## src/rtl/dot_matrix_pkg.sv

```systemverilog
// Shared types and helpers for the dot-matrix cursor block.
// Latency: n/a (types, constants and a pure function only).
// Backpressure: n/a.
package dot_matrix_pkg;

  // Power/display sequencing states.
  typedef enum logic [1:0] {
    OFF  = 2'd0,
    INIT = 2'd1,
    RUN  = 2'd2
  } state_t;

  // Direction codes over the button vector {left,down,right,up}.
  localparam logic [3:0] DIR_UP    = 4'b0001;
  localparam logic [3:0] DIR_RIGHT = 4'b0010;
  localparam logic [3:0] DIR_DOWN  = 4'b0100;
  localparam logic [3:0] DIR_LEFT  = 4'b1000;

  // A button vector is a command only when exactly one button is pressed.
  function automatic logic is_onehot4(input logic [3:0] v);
    return (v != 4'b0000) && ((v & (v - 4'b0001)) == 4'b0000);
  endfunction

endpackage

```

## src/rtl/dot_matrix_cursor_if.sv

```systemverilog
// Button inputs and LED/cursor outputs of the dot-matrix cursor block.
// Latency: n/a (wiring only).
// Backpressure: none; buttons are level inputs and outputs are always valid.
interface dot_matrix_cursor_if #(
  parameter int ROWS = 4,
  parameter int COLS = 4
);
  localparam int RW = ($clog2(ROWS) < 1) ? 1 : $clog2(ROWS);
  localparam int CW = ($clog2(COLS) < 1) ? 1 : $clog2(COLS);

  logic                 power;
  logic                 up;
  logic                 down;
  logic                 right;
  logic                 left;
  logic [ROWS*COLS-1:0] frame;
  logic [RW-1:0]        cur_row;
  logic [CW-1:0]        cur_col;
  logic                 moved;
  logic [ROWS-1:0]      scan_row_sel;
  logic [COLS-1:0]      scan_col_data;

  // Button front end / stimulus side.
  modport master (
    output power, up, down, right, left,
    input  frame, cur_row, cur_col, moved, scan_row_sel, scan_col_data
  );

  // Cursor block side.
  modport slave (
    input  power, up, down, right, left,
    output frame, cur_row, cur_col, moved, scan_row_sel, scan_col_data
  );

endinterface

```

## src/rtl/dm_key_repeat.sv

```systemverilog
// Decodes one-hot direction commands and produces move strobes with hold-to-repeat.
// Latency: step is combinational from the sampled buttons (acts at the same edge).
// Backpressure: none; en low discards commands and restarts repeat timing.
module dm_key_repeat
  import dot_matrix_pkg::*;
#(
  parameter int REPEAT_DLY  = 8,
  parameter int REPEAT_RATE = 4
) (
  input  logic       clk,
  input  logic       reset,
  input  logic       en,
  input  logic [3:0] dir_in,
  output logic       step,
  output logic [3:0] step_dir
);
  localparam int RMAX = (REPEAT_DLY > REPEAT_RATE) ? REPEAT_DLY : REPEAT_RATE;
  localparam int CNTW = $clog2(RMAX + 1);

  logic [3:0]      prev_q, prev_d;
  logic [CNTW-1:0] cnt_q, cnt_d;
  logic            rep_q, rep_d;

  // Fire on a fresh command, then after REPEAT_DLY, then every REPEAT_RATE while held.
  always_comb begin
    prev_d   = 4'b0000;
    cnt_d    = '0;
    rep_d    = 1'b0;
    step     = 1'b0;
    step_dir = 4'b0000;
    if (en && is_onehot4(dir_in)) begin
      prev_d   = dir_in;
      step_dir = dir_in;
      if (dir_in != prev_q) begin
        step  = 1'b1;
        cnt_d = CNTW'(1);
      end else if ((!rep_q && cnt_q == CNTW'(REPEAT_DLY)) ||
                   ( rep_q && cnt_q == CNTW'(REPEAT_RATE))) begin
        step  = 1'b1;
        cnt_d = CNTW'(1);
        rep_d = 1'b1;
      end else begin
        rep_d = rep_q;
        // Saturate rather than wrap so a stale count can never alias a fire point.
        cnt_d = (cnt_q == CNTW'(RMAX)) ? cnt_q : cnt_q + 1'b1;
      end
    end
  end

  // Previous command, repeat counter and repeat phase registers.
  always_ff @(posedge clk) begin
    if (reset) begin
      prev_q <= 4'b0000;
      cnt_q  <= '0;
      rep_q  <= 1'b0;
    end else begin
      prev_q <= prev_d;
      cnt_q  <= cnt_d;
      rep_q  <= rep_d;
    end
  end

endmodule

```

## src/rtl/dot_matrix_cursor.sv

```systemverilog
// Single-lit cursor on a ROWS x COLS LED matrix with power sequencing and row-scan drive.
// Latency: one cycle from sampled button to cursor/frame/moved outputs.
// Backpressure: none; commands outside RUN or with power low are discarded.
module dot_matrix_cursor
  import dot_matrix_pkg::*;
#(
  parameter int ROWS        = 4,
  parameter int COLS        = 4,
  parameter bit WRAP        = 1'b1,
  parameter int REPEAT_DLY  = 8,
  parameter int REPEAT_RATE = 4,
  parameter int SCAN_DIV    = 2
) (
  input  logic               clk,
  input  logic               reset,
  dot_matrix_cursor_if.slave bus
);
  localparam int RW = ($clog2(ROWS) < 1) ? 1 : $clog2(ROWS);
  localparam int CW = ($clog2(COLS) < 1) ? 1 : $clog2(COLS);
  localparam int SW = ($clog2(SCAN_DIV) < 1) ? 1 : $clog2(SCAN_DIV);
  localparam logic [RW-1:0] ROW_LAST = RW'(ROWS - 1);
  localparam logic [CW-1:0] COL_LAST = CW'(COLS - 1);

  state_t          state_q, state_d;
  logic [RW-1:0]   row_q, row_d, row_n;
  logic [CW-1:0]   col_q, col_d, col_n;
  logic            moved_q, moved_d;
  logic [SW-1:0]   div_q, div_d;
  logic [RW-1:0]   idx_q, idx_d;
  logic            key_en;
  logic            step;
  logic [3:0]      step_dir;
  logic            display_on;
  logic [ROWS*COLS-1:0] frame_w;
  logic [ROWS-1:0] sel_w;
  logic [COLS-1:0] data_w;

  assign key_en = (state_q == RUN) && bus.power;

  dm_key_repeat #(
    .REPEAT_DLY  (REPEAT_DLY),
    .REPEAT_RATE (REPEAT_RATE)
  ) u_key (
    .clk      (clk),
    .reset    (reset),
    .en       (key_en),
    .dir_in   ({bus.left, bus.down, bus.right, bus.up}),
    .step     (step),
    .step_dir (step_dir)
  );

  // Power sequencing: OFF -> INIT -> RUN, with power low forcing OFF from anywhere.
  always_comb begin
    state_d = state_q;
    case (state_q)
      OFF:     if (bus.power) state_d = INIT;
      INIT:    state_d = RUN;
      RUN:     state_d = RUN;
      default: state_d = OFF;
    endcase
    if (!bus.power) state_d = OFF;
  end

  // Candidate position for the requested direction; edges compare against the last index explicitly.
  always_comb begin
    row_n = row_q;
    col_n = col_q;
    if (step_dir == DIR_UP) begin
      if (row_q == '0) row_n = WRAP ? ROW_LAST : row_q;
      else             row_n = row_q - 1'b1;
    end else if (step_dir == DIR_DOWN) begin
      if (row_q == ROW_LAST) row_n = WRAP ? '0 : row_q;
      else                   row_n = row_q + 1'b1;
    end else if (step_dir == DIR_LEFT) begin
      if (col_q == '0) col_n = WRAP ? COL_LAST : col_q;
      else             col_n = col_q - 1'b1;
    end else if (step_dir == DIR_RIGHT) begin
      if (col_q == COL_LAST) col_n = WRAP ? '0 : col_q;
      else                   col_n = col_q + 1'b1;
    end
  end

  // Cursor only moves while staying in RUN; every other path parks it at (0,0).
  always_comb begin
    row_d   = '0;
    col_d   = '0;
    moved_d = 1'b0;
    if (state_q == RUN && state_d == RUN) begin
      row_d = row_q;
      col_d = col_q;
      if (step) begin
        row_d   = row_n;
        col_d   = col_n;
        moved_d = (row_n != row_q) || (col_n != col_q);
      end
    end
  end

  // Scan divider and row index run only while the display is and stays on.
  always_comb begin
    div_d = '0;
    idx_d = '0;
    if (state_q != OFF && state_d != OFF) begin
      idx_d = idx_q;
      if (div_q == SW'(SCAN_DIV - 1)) begin
        idx_d = (idx_q == ROW_LAST) ? '0 : idx_q + 1'b1;
      end else begin
        div_d = div_q + 1'b1;
      end
    end
  end

  // State, cursor, moved pulse and scan counters.
  always_ff @(posedge clk) begin
    if (reset) begin
      state_q <= OFF;
      row_q   <= '0;
      col_q   <= '0;
      moved_q <= 1'b0;
      div_q   <= '0;
      idx_q   <= '0;
    end else begin
      state_q <= state_d;
      row_q   <= row_d;
      col_q   <= col_d;
      moved_q <= moved_d;
      div_q   <= div_d;
      idx_q   <= idx_d;
    end
  end

  assign display_on = (state_q != OFF);

  // One-hot image at the cursor and the row slice currently being scanned.
  always_comb begin
    frame_w = '0;
    sel_w   = '0;
    data_w  = '0;
    for (int r = 0; r < ROWS; r++) begin
      for (int c = 0; c < COLS; c++) begin
        frame_w[r*COLS + c] = display_on && (row_q == RW'(r)) && (col_q == CW'(c));
      end
    end
    for (int r = 0; r < ROWS; r++) begin
      if (display_on && idx_q == RW'(r)) begin
        sel_w[r] = 1'b1;
        data_w   = frame_w[r*COLS +: COLS];
      end
    end
  end

  assign bus.frame         = frame_w;
  assign bus.cur_row       = row_q;
  assign bus.cur_col       = col_q;
  assign bus.moved         = moved_q;
  assign bus.scan_row_sel  = sel_w;
  assign bus.scan_col_data = data_w;

endmodule

```

## src/flat_wrapper.sv

```systemverilog
// flat-port wrapper written by rule: the top's interface ports become plain ports
module dot_matrix_cursor_flat import dot_matrix_pkg::*;
#(
  parameter int ROWS        = 4,
  parameter int COLS        = 4,
  parameter bit WRAP        = 1'b1,
  parameter int REPEAT_DLY  = 8,
  parameter int REPEAT_RATE = 4,
  parameter int SCAN_DIV    = 2
)
  (clk, reset, bus_power, bus_up, bus_down, bus_right, bus_left, bus_frame, bus_cur_row, bus_cur_col, bus_moved, bus_scan_row_sel, bus_scan_col_data);
  dot_matrix_cursor_if #(.ROWS(ROWS), .COLS(COLS)) bus_i ();
  input  logic clk;
  input  logic reset;
  input wire logic [$bits(bus_i.power)-1:0] bus_power;
  input wire logic [$bits(bus_i.up)-1:0] bus_up;
  input wire logic [$bits(bus_i.down)-1:0] bus_down;
  input wire logic [$bits(bus_i.right)-1:0] bus_right;
  input wire logic [$bits(bus_i.left)-1:0] bus_left;
  output wire logic [$bits(bus_i.frame)-1:0] bus_frame;
  output wire logic [$bits(bus_i.cur_row)-1:0] bus_cur_row;
  output wire logic [$bits(bus_i.cur_col)-1:0] bus_cur_col;
  output wire logic [$bits(bus_i.moved)-1:0] bus_moved;
  output wire logic [$bits(bus_i.scan_row_sel)-1:0] bus_scan_row_sel;
  output wire logic [$bits(bus_i.scan_col_data)-1:0] bus_scan_col_data;
  assign bus_i.power = bus_power;
  assign bus_i.up = bus_up;
  assign bus_i.down = bus_down;
  assign bus_i.right = bus_right;
  assign bus_i.left = bus_left;
  assign bus_frame = bus_i.frame;
  assign bus_cur_row = bus_i.cur_row;
  assign bus_cur_col = bus_i.cur_col;
  assign bus_moved = bus_i.moved;
  assign bus_scan_row_sel = bus_i.scan_row_sel;
  assign bus_scan_col_data = bus_i.scan_col_data;
  dot_matrix_cursor #(.ROWS(ROWS), .COLS(COLS), .WRAP(WRAP), .REPEAT_DLY(REPEAT_DLY), .REPEAT_RATE(REPEAT_RATE), .SCAN_DIV(SCAN_DIV)) u_core (.clk(clk), .reset(reset), .bus(bus_i));
endmodule
```

## config.mk

```make
export PLATFORM = ihp-sg13g2
export DESIGN_NAME = dot_matrix_cursor_flat
export DESIGN_NICKNAME = d
export VERILOG_FILES = /design/src/rtl/dot_matrix_pkg.sv /design/src/rtl/dot_matrix_cursor_if.sv /design/src/rtl/dm_key_repeat.sv /design/src/rtl/dot_matrix_cursor.sv /design/src/flat_wrapper.sv
export SDC_FILE = /design/constraint.sdc
export NUM_CORES = 1
export LEC_CHECK = 0
export ABC_AREA = 1
export BUFFER_PORTS_ARGS = -buffer_cell sg13g2_buf_2
export CAP_MARGIN = 0
export CORE_MARGIN = 35
export CORE_UTILIZATION = 57
export DETAILED_ROUTE_END_ITERATION = 12
export PLACE_DENSITY = 0.86
export SETUP_SLACK_MARGIN = 0.15
export SLEW_MARGIN = 15
export SYNTH_ARGS = -nofsm -noshare
export SYNTH_HDL_FRONTEND = slang
export SYNTH_SLANG_ARGS = --single-unit
```

## constraint.sdc

```tcl
create_clock -name clk -period 1.8 [get_ports clk]
set_clock_uncertainty 0.05 [all_clocks]
set_input_delay 0.18 -clock clk [delete_from_list [all_inputs] [get_ports clk]]
set_output_delay 0.18 -clock clk [all_outputs]
set_load 0.01 [all_outputs]
```

### Word level (Yosys, flattened, before mapping)

Index checks and enable logic that the tools add are counted.
W data, S select, Z words.

* bitwise logic cells: 5
* eq/ne operators: 22
* $add $sub $neg: 8
* muxes and demuxes: 28
* reduce and logical (&&, ||, !) cells: 50

Operator list (count)
* $logic_and A1 B1 Y1: 31
* $mux W2: 12
* $mux W4: 5
* $eq A2 B2 Y1 const B: 8
* $mux W1: 10
* $reduce_or A3 Y1: 3
* $eq A2 B1 Y1 const B: 4
* $eq A4 B3 Y1 const B: 2
* $eq A4 B4 Y1 const B: 2
* $logic_not A2 Y1: 4
* $reduce_or A2 Y1: 4
* $add A2 B1 Y2 const B: 3
* $add A4 B1 Y4 const B: 1
* $and A4 B4 Y4: 1
* $eq A4 B1 Y1 const B: 1
* $eq A4 B2 Y1 const B: 1
* $logic_not A4 Y1: 1
* $ne A2 B2 Y1: 2
* $ne A4 B4 Y1: 1
* $not A1 Y1: 4
* $pmux W2 S2: 1
* $reduce_bool A2 Y1: 2
* $reduce_bool A4 Y1: 1
* $reduce_or A4 Y1: 1
* 6 further kinds: 8

* word-level logic and storage cells: 123
* register bits after elaboration: 19
* input port bits: 7

### Depth between registers and ports, before layout

Gate-level depths: netlist of run 1.

* word-level depth: 13
* depth in mapped cells: 11
* gate-level depth less buffers: 11

### Cells and area by module

A second synthesis of run 1 with hierarchy kept.

* cell total of the unflattened synthesis: 195
* area total of the unflattened synthesis: 2369.6 um^2

By module, submodules not included
* dot_matrix_cursor: cells each 127, area an instance 1435.2 um^2, times used 1
* dm_key_repeat: cells each 68, area an instance 934.4 um^2, times used 1

### Worst setup path before layout of run 1

No wires, ideal clock.

* path kind: flip-flop to flip-flop
* from: reg u_core.state_q[0]
* to: reg u_core.col_q[1], in the netlist u_core.bus.cur_col[1]
* arrival time: 0.841 ns
* cell stages (with the launch flop): 10
* setup slack: 0.791 ns
* setup time: 0.118 ns
* cell sequence: dfrbpq_1 nand2b_2 nor2_2 nand3_1 nand2_2 nand3_1 nor2b_1 nor2b_1 nor2_1 nor2b_1

* longest elaborated chain between the ends: 9
* elaborated cells between the ends (all ways): 22
* those cells by class: 7 x eq/ne; 8 x mux; 1 x bitwise; 6 x reduce/logical

Ends and longest elaborated chain
* start: declaration: line dot_matrix_cursor.sv:24 `state_t state_q, state_d;`
* start signal: assignment: line dot_matrix_cursor.sv:123 `state_q <= state_d;`
* $eq A2 B2 Y1: line dot_matrix_cursor.sv:38, dot_matrix_cursor.sv:55, dot_matrix_cursor.sv:88
* $logic_and A1 B1 Y1: line dot_matrix_cursor.sv:38 `assign key_en = (state_q == RUN) && bus.power;`
* $logic_and A1 B1 Y1: line dm_key_repeat.sv:31 `if (en && is_onehot4(dir_in)) begin`
* $mux W4: line dm_key_repeat.sv:31
* $eq A4 B2 Y1: line dot_matrix_cursor.sv:77 `end else if (step_dir == DIR_RIGHT) begin`
* $mux W2: line dot_matrix_cursor.sv:77
* $mux W2: line dot_matrix_cursor.sv:74 `end else if (step_dir == DIR_LEFT) begin`
* $mux W2: line dot_matrix_cursor.sv:71 `end else if (step_dir == DIR_DOWN) begin`
* $mux W2: line dot_matrix_cursor.sv:68 `if (step_dir == DIR_UP) begin`
* end signal: assignment: line dot_matrix_cursor.sv:125 `col_q <= col_d;`
* end: declaration: line dot_matrix_cursor.sv:26 `logic [CW-1:0] col_q, col_d, col_n;`

Parallel ways exist; a longest one is shown, timed or not.
A chain may end at the register's enable or synchronous reset.

### Worst setup path after layout of run 1

* from: reg u_core.idx_q[1]
* to: out bus_scan_col_data[0]

* longest elaborated chain between the ends: 6
* elaborated cells between the ends (all ways): 12
* those cells by class: 3 x eq/ne; 4 x mux; 5 x reduce/logical

Ends and longest elaborated chain
* start: declaration: line dot_matrix_cursor.sv:29 `logic [RW-1:0] idx_q, idx_d;`
* start signal: assignment: line dot_matrix_cursor.sv:128 `idx_q <= idx_d;`
* $logic_not A2 Y1: line dot_matrix_cursor.sv:145 `if (display_on && idx_q == RW'(r)) begin`
* $logic_and A1 B1 Y1: line dot_matrix_cursor.sv:145
* $mux W4 (3 in a row): line dot_matrix_cursor.sv:145
* $mux W4 *: line dot_matrix_cursor.sv:145
* end: declaration: line flat_wrapper.sv:25 `output wire logic [$bits(bus_i.scan_col_data)-1:0] bus_scan_col_data;`

Mark *: on every way between the ends. The rest lies on a longest branch, timed or not.

==> impl_metrics.yaml, run 1 <==
outcome:
  status: "complete, no violations"
floorplanning:
  n_tap_cell: 0
  die_w_um: 132
  ios: 36
  die_height_um: 132
  rows: 15
  dieArea_sq_um: 17500
  initial_core_util: 0.629
  fp.coreArea_sq_um: 3510
power_and_ir_drop:
  powerDensity_nw_per_um2: 280
  p_total_w: 0.000759
  ir_drop_uv: 4560
  leakagePower_nw: 61.3
worst_setup_path:
  path_buf_inv: 2
  cp-startpoint: "u_core.idx_q[1]"
  crit_type: "reg -> out"
  r2r_setup_slack_ps: 660
  reg2reg_to: "u_core.u_key.cnt_q[1]"
  required_ps: 1570
  r2r-start: "u_core.state_q[0]"
  crit_chain: "inv_1 -> nor3_1 -> nand2_1 -> nand4_1 -> buf_2"
  crit_arrival_ps: 1110
  slowest_stage: "nor3_1"
  cp_top_family: "simple AND/OR/NAND/NOR gates"
  rr_worst_depth: 6
  max_stage_delay_ps: 330
  cp_max_fo: 5
  crit_path_end_kind: "output pin"
  startpoint_type: "register"
sta:
  maxSlewHeadroom: 0.851
  setup_viol: 0
  fin_crit_ps: 1340
  drv_slew: 0
  final_hold_viol_count: 0
  worst_pin_slew_ps: 373
  rsz0062_at_grt: "no"
  drv_fanout: 0
  max_freq_mhz: 746
  fin_setup_tns_ps: 0
  post-route-period-util: 0.745
yosys:
  synth.avg_cell_area_sq_um: 13.0
  yosysWarnings: 1
  syn-instance-count: 170
  synth_most_common_cell: "nand2_1"
  synth_flop_cell: "dfrbpq_1"
  synthesis.area_sq_um: 2210
  yosys.area.top_type_share: 0.421
  synth-seq-area-share: 0.421
  synth-seq-cells: 19
  yosysUniqueCellTypes: 18
  synth_common_cells: "37 x nand2_1, 26 x nor2_1, 21 x inv_1, 21 x nor2b_1, 19 x dfrbpq_1"
  yosys.area.top_type: "dfrbpq_1"
  ys_top_cells_by_area: "dfrbpq_1 42%, nand2_1 12%, nor2b_1 8.6%"
grt:
  overflow: 0
  grt_pass1_wl_um: 7500
  grt_max_degree: 9
  top_usage_layer: "Metal2"
  use_metal4: 0
  grt_usage: 0.0386
  use_metal2: 0.103
  grt_antenna_before_repair: 0
  grt_use_metal3: 0.0558
  grt_pass1_vias: 1112
layout:
  syn_to_final_growth_pct: 22.6
  drive_gt1_frac: 0.227
  multi_input_area_sq_um: 1150
  final_net_count: 237
  diodes: 0
  fin_area_sq_um: 2710
  nFillCells: 179
  seq_area_sq_um: 931
hold_path:
  hold_end: "u_core.u_key.prev_q[3]"
  hp-start: "reset"
  whs_path_depth: 2
  hold_path.class: "in -> reg"
placed_design:
  hpwl_um: 4400
  io_buffers: 35
  place.gp.congestion: 0.498
  placed_area_sq_um: 2660
job:
  drv_cap: 0
detailed_routing:
  dr_total_vias: 1135
  drt-pass1-iter-count: 4
  wire_per_inst_um: 21.8
  routed_wl_um: 4990
  first_iter_violations: 65
  drc: 0
  avgViaCountPerCell: 4.96
  drtAntennaViolNets: 0
cts:
  clock_latency_ps: 190
  root_buffer: "buf_2"
  clk_pin_slew_ps: 60
  cts.sinks: 19
  numCtsBuffers: 5
  ctsResizeCount: 0
  cts_tree: "built"
  post_cts.repair.setup_buffers: 0
  cts_max_level: 2
  cts_hold_buf: 0
  clk_path_buf_depth: 2
-- worst register-to-register path, stage by stage (launching register included) --
cell      delay, ps
dfrbpq_1        200
nand2b_2        120
nor2_2           80
nand3_1         130
a21oi_1         150
nand3_1         170
nor3_1          110
-- flip-flops by register name, indices dropped and copies added, names as in the netlist, 2 cells and up --
name / count
u_core.bus.cur_col: 2
u_core.bus.cur_row: 2
u_core.idx_q: 2
u_core.state_q: 2
u_core.u_key.cnt_q: 4
u_core.u_key.prev_q: 4
-- stage by stage --
| step | hold WS [ps] | worst slack (ps) | cells | util |
|---|---|---|---|---|
| final | 84.6 | 459 | 229 | 0.772 |
| after global routing | 64.8 | 385 | 229 | 0.772 |
| after detailed placement | 225 | 622 | 223 | 0.757 |
| after floorplan | 186 | 791 | 188 | - |
| after CTS | 74.8 | 483 | 229 | 0.772 |
| after global placement | 206 | 670 | 223 | 0.757 |
-- layout by cell type (no fill, tap or decap), drive strengths merged --
cell type / Yosys / routed
a21oi: 3 / 3
and3: 2 / 2
buf: 0 / 40
dfrbpq: 19 / 19
inv: 22 / 23
nand2: 40 / 40
nand2b: 2 / 2
nand3: 5 / 5
nand4: 5 / 5
nor2: 31 / 31
nor2b: 21 / 21
nor3: 7 / 7
o21ai: 2 / 2
tiehi: 1 / 19
xnor2: 10 / 10
-- logic make-up (layout without fill, tap and decap cells) --
group / count (synthesis) / count (layout) / share of synthesized area
other cells: 1 / 19 / 0.00328
xor+xnor: 10 / 10 / 0.0657
flops: 19 / 19 / 0.421
compound gates: 5 / 5 / 0.0205
buf+inv: 22 / 63 / 0.0550
simple gates: 113 / 113 / 0.434
-- area by class of cell --
cell class,count,share of cell area
multi-input combinational,128,0.425
sequential,19,0.344
timing repair buffer,35,0.117
tie,19,0.0509
inverter,22,0.0449
clock buffer,5,0.0167
clock inverter,1,0.00201
-- how the worst max path moves through the flow --
stage                                        to  slack [ps]  cells past startpoint
after floorplan           u_core.bus.cur_col[1]         790                      9
after global placement    u_core.bus.cur_col[1]         670                     11
after detailed placement  u_core.u_key.cnt_q[1]         620                      8
after CTS                  bus_scan_col_data[0]         480                      5
after global routing       bus_scan_col_data[0]         380                      5
final                      bus_scan_col_data[0]         460                      5
-- metal layers --
layer   up-vias  share of wire  wire length, um
Metal1      637              -                -
Metal2      471           0.59             2970
Metal3       27           0.38             1910
Metal4        0          0.022              112
Metal5        -              0                0
-- report_power, final --
group	internal, W	switching (W)
clock network	0.0000568	0.0000869
logic	0.0000155	0.0000270
registers	0.000571	0.00000154
No activity file was read; power rests on OpenSTA's default activity.
==> inputs of run 2 (changes only) <==
--- a/config.mk
+++ b/config.mk
@@ -9,9 +9,9 @@
 export BUFFER_PORTS_ARGS = -buffer_cell sg13g2_buf_2
 export CAP_MARGIN = 0
 export CORE_MARGIN = 35
-export CORE_UTILIZATION = 57
+export CORE_UTILIZATION = 53
 export DETAILED_ROUTE_END_ITERATION = 12
-export PLACE_DENSITY = 0.86
+export PLACE_DENSITY = 0.8
 export SETUP_SLACK_MARGIN = 0.15
 export SLEW_MARGIN = 15
 export SYNTH_ARGS = -nofsm -noshare
==> constraint.sdc (replaced) <==
create_clock -name clk -period 1.4 [get_ports clk]
set_clock_uncertainty 0.05 [all_clocks]
set_input_delay 0.14 -clock clk [delete_from_list [all_inputs] [get_ports clk]]
set_output_delay 0.14 -clock clk [all_outputs]
set_load 0.01 [all_outputs]
==> impl_metrics.yaml, run 2 (same netlist as run 1, synthesis figures left out) <==
worst_setup_path:
  cp.depth: 8
  crit_type: "reg -> out"
  rr_worst_depth: 7
  cp-startpoint: "u_core.state_q[0]"
  required_ps: 1210
  r2r_setup_slack_ps: 210
  crit_path_end_kind: "output pin"
  reg2reg_to: "u_core.u_key.cnt_q[1]"
  cp_top_family: "simple AND/OR/NAND/NOR gates"
  slowest_stage: "dfrbpq_2"
  cp-endpoint: "bus_scan_col_data[1]"
  path_buf_inv: 3
  r2r-start: "u_core.state_q[1]"
  crit_arrival_ps: 1000
  cp_max_fo: 6
  max_stage_delay_ps: 200
  crit_chain: "nor2_2 -> buf_1 -> nor3_2 -> inv_2 -> nor2b_1 -> nand2_1 -> nand4_1 -> buf_2"
  startpoint_type: "register"
power_and_ir_drop:
  powerDensity_nw_per_um2: 347
  comb_power_share: 0.061
  seqPwrFrac: 0.754
  p_total_w: 0.000978
  power.switching_w: 0.000147
  internal_power_w: 0.000831
  ir_drop_uv: 5200
  sw_frac_of_total: 0.150
  clockPowerShare: 0.185
  leakagePower_nw: 77.8
layout:
  drive_gt1_frac: 0.325
  multi_input_area_sq_um: 1200
  fin_cells: 234
  diodes: 0
  reg.largest.list: "u_core.u_key.cnt_q x4, u_core.u_key.prev_q x4"
  layout_common_cells: "40 x buf_2, 37 x nand2_1, 25 x nor2_1"
  syn_to_final_growth_pct: 27.8
  final_net_count: 242
  seq_area_sq_um: 940
  nFillCells: 205
  layout_commonest_cell: "buf_2"
sta:
  drv_fanout: 0
  fin_crit_ps: 1190
  hold_ws_ps: 43.5
  fin_setup_tns_ps: 0
  drv_slew: 0
  maxSlewHeadroom: 0.918
  worst_pin_slew_ps: 206
  post-route-period-util: 0.853
  setup_viol: 0
  max_freq_mhz: 837
  rsz0062_at_grt: "yes"
  setup_ws_ps: 205
  final_hold_viol_count: 0
detailed_routing:
  wl_metal3_um: 2060
  drt-pass1-iter-count: 4
  first_iter_violations: 69
  avgViaCountPerCell: 4.94
  routed_wl_um: 4890
  drtAntennaViolNets: 0
  wire_per_inst_um: 20.9
  drc: 0
  wl_metal2_um: 2730
  dr_total_vias: 1157
  route.metal4.wl_um: 102
cts:
  cts.sinks: 19
  root_buffer: "buf_2"
  numCtsBuffers: 5
  clock_latency_ps: 180
  cts_tree: "built"
  cts_hold_buf: 0
  clk_pin_slew_ps: 60
  clk_path_buf_depth: 2
  cts_max_level: 2
floorplanning:
  rows: 16
  ios: 36
  n_tap_cell: 0
  die_w_um: 135
  die_height_um: 135
  fp.coreArea_sq_um: 3890
  initial_core_util: 0.568
  dieArea_sq_um: 18100
hold_path:
  hold_path.class: "in -> reg"
grt:
  grt_usage: 0.0357
  grt_pass1_wl_um: 7210
  overflow: 0
  grt_pass1_vias: 1144
  grt_max_degree: 8
  grt_antenna_before_repair: 0
placed_design:
  hpwl_um: 4190
  io_buffers: 35
  place_inst: 223
  dp_slack_ps: 230
  place.gp.congestion: 0.542
job:
  drv_cap: 0
outcome:
  status: "complete, no violations"
## run 2: timing repair
action	CTS	global route
setup buffers	1	4
pin swaps	1	5
resized for setup	1	22
endpoints found under the setup margin	4	7
endpoints found under the hold margin	0	0
## run 2: worst min path at each step
stage / to / depth (start not counted) / startpoint
after floorplan: u_core.u_key.prev_q[3] / 1 / reset
after global placement: u_core.div_q / 1 / u_core.div_q
after detailed placement: u_core.div_q / 1 / u_core.div_q
after CTS: u_core.u_key.prev_q[3] / 2 / reset
after global routing: u_core.u_key.prev_q[3] / 2 / reset
final: u_core.u_key.prev_q[3] / 2 / reset
## run 2: worst reg2reg max path, stage delays in order, from the launching register on
cell and delay (ps):
dfrbpq_2 210, buf_1 80, nand2b_2 60, nor2_2 80, nand3_1 130, a21oi_1 150
nand3_1 160, nor3_1 130
## run 2: through the flow
| step | util | cell area [sq um] |
|---|---|---|
| 3_3_place_gp | 0.683 | 2660 |
| 6_report | 0.726 | 2820 |
| 2_1_floorplan | - | 2340 |
| 5_1_grt | 0.726 | 2820 |
| 4_1_cts | 0.700 | 2720 |
| 3_5_place_dp | 0.683 | 2660 |
## run 2: layout make-up
cell class,count,area share
multi-input combinational,128,0.425
sequential,19,0.333
timing repair buffer,40,0.128
tie,19,0.0488
inverter,22,0.0469
clock buffer,5,0.0161
clock inverter,1,0.00193
## run 2: layer usage
metal | up-vias | track usage | part of all wire
Metal5 | - | 0 | 0
Metal4 | 0 | 0 | 0.021
Metal3 | 21 | 0.0578 | 0.42
Metal2 | 491 | 0.0881 | 0.56
Metal1 | 645 | - | -
## run 2: power by group through the flow
stage / logic, W / registers, W / clock network (W)
2_1_floorplan: 0.0000315 / 0.000748 / 0
3_3_place_gp: 0.0000521 / 0.000748 / 0
3_5_place_dp: 0.0000532 / 0.000748 / 0
4_1_cts: 0.0000543 / 0.000736 / 0.000187
5_1_grt: 0.0000663 / 0.000736 / 0.000209
6_report: 0.0000592 / 0.000738 / 0.000181
==> inputs of run 3 (changes only) <==
--- a/config.mk
+++ b/config.mk
@@ -11,9 +11,10 @@
 export CORE_MARGIN = 35
 export CORE_UTILIZATION = 53
 export DETAILED_ROUTE_END_ITERATION = 12
+export HOLD_SLACK_MARGIN = 0.06
 export PLACE_DENSITY = 0.8
 export SETUP_SLACK_MARGIN = 0.15
-export SLEW_MARGIN = 15
+export SLEW_MARGIN = 20
 export SYNTH_ARGS = -nofsm -noshare
 export SYNTH_HDL_FRONTEND = slang
 export SYNTH_SLANG_ARGS = --single-unit
==> impl_metrics.yaml, run 3 (same netlist as run 1, synthesis figures left out) <==
outcome:
  status: "complete, no violations"
detailed_routing:
  wire_per_inst_um: 20.8
  first_iter_violations: 79
  avgViaCountPerCell: 4.93
  routed_wl_um: 4890
  drtAntennaViolNets: 0
  dr_total_vias: 1159
  drc: 0
  drt-pass1-iter-count: 4
worst_setup_path:
  startpoint_type: "register"
  crit_type: "reg -> out"
  crit_arrival_ps: 1000
  required_ps: 1210
  cp_max_fo: 6
  crit_path_end_kind: "output pin"
sta:
  final_hold_viol_count: 0
  post-route-period-util: 0.853
  max_freq_mhz: 837
  setup_viol: 0
  drv_fanout: 0
  fin_setup_tns_ps: 0
  fin_crit_ps: 1190
  setup_ws_ps: 205
  drv_slew: 0
  maxSlewHeadroom: 0.918
  worst_pin_slew_ps: 206
  rsz0062_at_grt: "yes"
hold_path:
  hold_path.class: "in -> reg"
floorplanning:
  initial_core_util: 0.568
  ios: 36
  n_tap_cell: 0
  die_height_um: 135
  fp.coreArea_sq_um: 3890
  die_w_um: 135
  dieArea_sq_um: 18100
  rows: 16
power_and_ir_drop:
  power.switching_w: 0.000147
  seqPwrFrac: 0.753
  sw_frac_of_total: 0.150
  internal_power_w: 0.000833
  powerDensity_nw_per_um2: 345
  leakagePower_nw: 77.4
  clockPowerShare: 0.185
  ir_drop_uv: 5200
  p_total_w: 0.000980
  comb_power_share: 0.062
cts:
  clock_latency_ps: 180
  clk_pin_slew_ps: 60
  numCtsBuffers: 5
  root_buffer: "buf_2"
  cts.sinks: 19
  clk_path_buf_depth: 2
  cts_max_level: 2
  cts_tree: "built"
grt:
  grt_pass1_wl_um: 7200
  grt_pass1_vias: 1144
  use_metal4: 0
  overflow: 0
  grt_use_metal3: 0.0576
  grt_antenna_before_repair: 0
  grt_usage: 0.0356
  grt_max_degree: 8
  use_metal2: 0.0881
  top_usage_layer: "Metal2"
layout:
  fin_area_sq_um: 2840
  layout_common_cells: "40 x buf_2, 37 x nand2_1, 25 x nor2_1"
  diodes: 0
  layout_commonest_cell: "buf_2"
  drive_gt1_frac: 0.323
  syn_to_final_growth_pct: 28.5
  final_net_count: 243
  reg.largest.list: "u_core.u_key.cnt_q x4, u_core.u_key.prev_q x4"
placed_design:
  io_buffers: 35
  dp_slack_ps: 230
  place.gp.congestion: 0.542
  hpwl_um: 4190
  placed_area_sq_um: 2660
job:
  drv_cap: 0
==> run 3: changes by cell type in the layout (fill, tap and decap cells not counted) <==
cell	change
dlygate4sd3_1	+1
==> run 3: power groups by stage <==
stage               Combinational (W)  Clock, W  Sequential [W]
finish                      0.0000609  0.000181        0.000738
global route                0.0000679  0.000209        0.000736
CTS                         0.0000559  0.000187        0.000736
detailed placement          0.0000532         0        0.000748
global placement            0.0000521         0        0.000748
floorplan                   0.0000315         0        0.000748
==> run 3: routing by layer <==
| metal | vias to the layer above | wire length (um) | part of all wire |
|---|---|---|---|
| Metal1 | 647 | - | - |
| Metal2 | 491 | 2730 | 0.56 |
| Metal5 | - | 0 | 0 |
| Metal4 | 0 | 102 | 0.021 |
| Metal3 | 21 | 2060 | 0.42 |
==> run 3: path summary, 6_finish.rpt <==
check                                  startpoint                endpoint  slack [ps]  cells after the start
worst max register to register  u_core.state_q[1]   u_core.u_key.cnt_q[1]         210                      7
worst min-delay path                     bus_down  u_core.u_key.prev_q[2]          90                      3
worst min register to register       u_core.div_q            u_core.div_q         240                      1
worst max-delay path            u_core.state_q[0]    bus_scan_col_data[1]         210                      8
==> run 3: final cells by class <==
type                       instances  area (sq um)
clock inverter                     1          5.44
fill                             203          1050
tie                               19           138
clock buffer                       5          45.4
multi-input combinational        128          1200
sequential                        19           940
inverter                          22           132
timing repair buffer              41           377
==> run 3: what timing repair did <==
item	in CTS	in global routing
pin swaps	1	5
resized for setup	1	22
setup buffers	1	4
endpoints found under the setup margin	4	7
endpoints found under the hold margin	1	0
hold buffers	1	0
gates cloned	0	0
==> run 3: critical path, stage by stage (launching register included) <==
cell,delay [ps]
dfrbpq_2,200
nor2_2,110
buf_1,110
nor3_2,40
inv_2,50
nor2b_1,50
nand2_1,40
nand4_1,110
buf_2,120
==> run 3: metrics by stage <==
step / util / instances / hold WS, ps
after detailed placement: 0.683 / 223 / 223
after global routing: 0.730 / 235 / 86.9
after floorplan: - / 188 / 146
after global placement: 0.683 / 223 / 207
final: 0.730 / 235 / 93.7
after CTS: 0.704 / 231 / 89.8
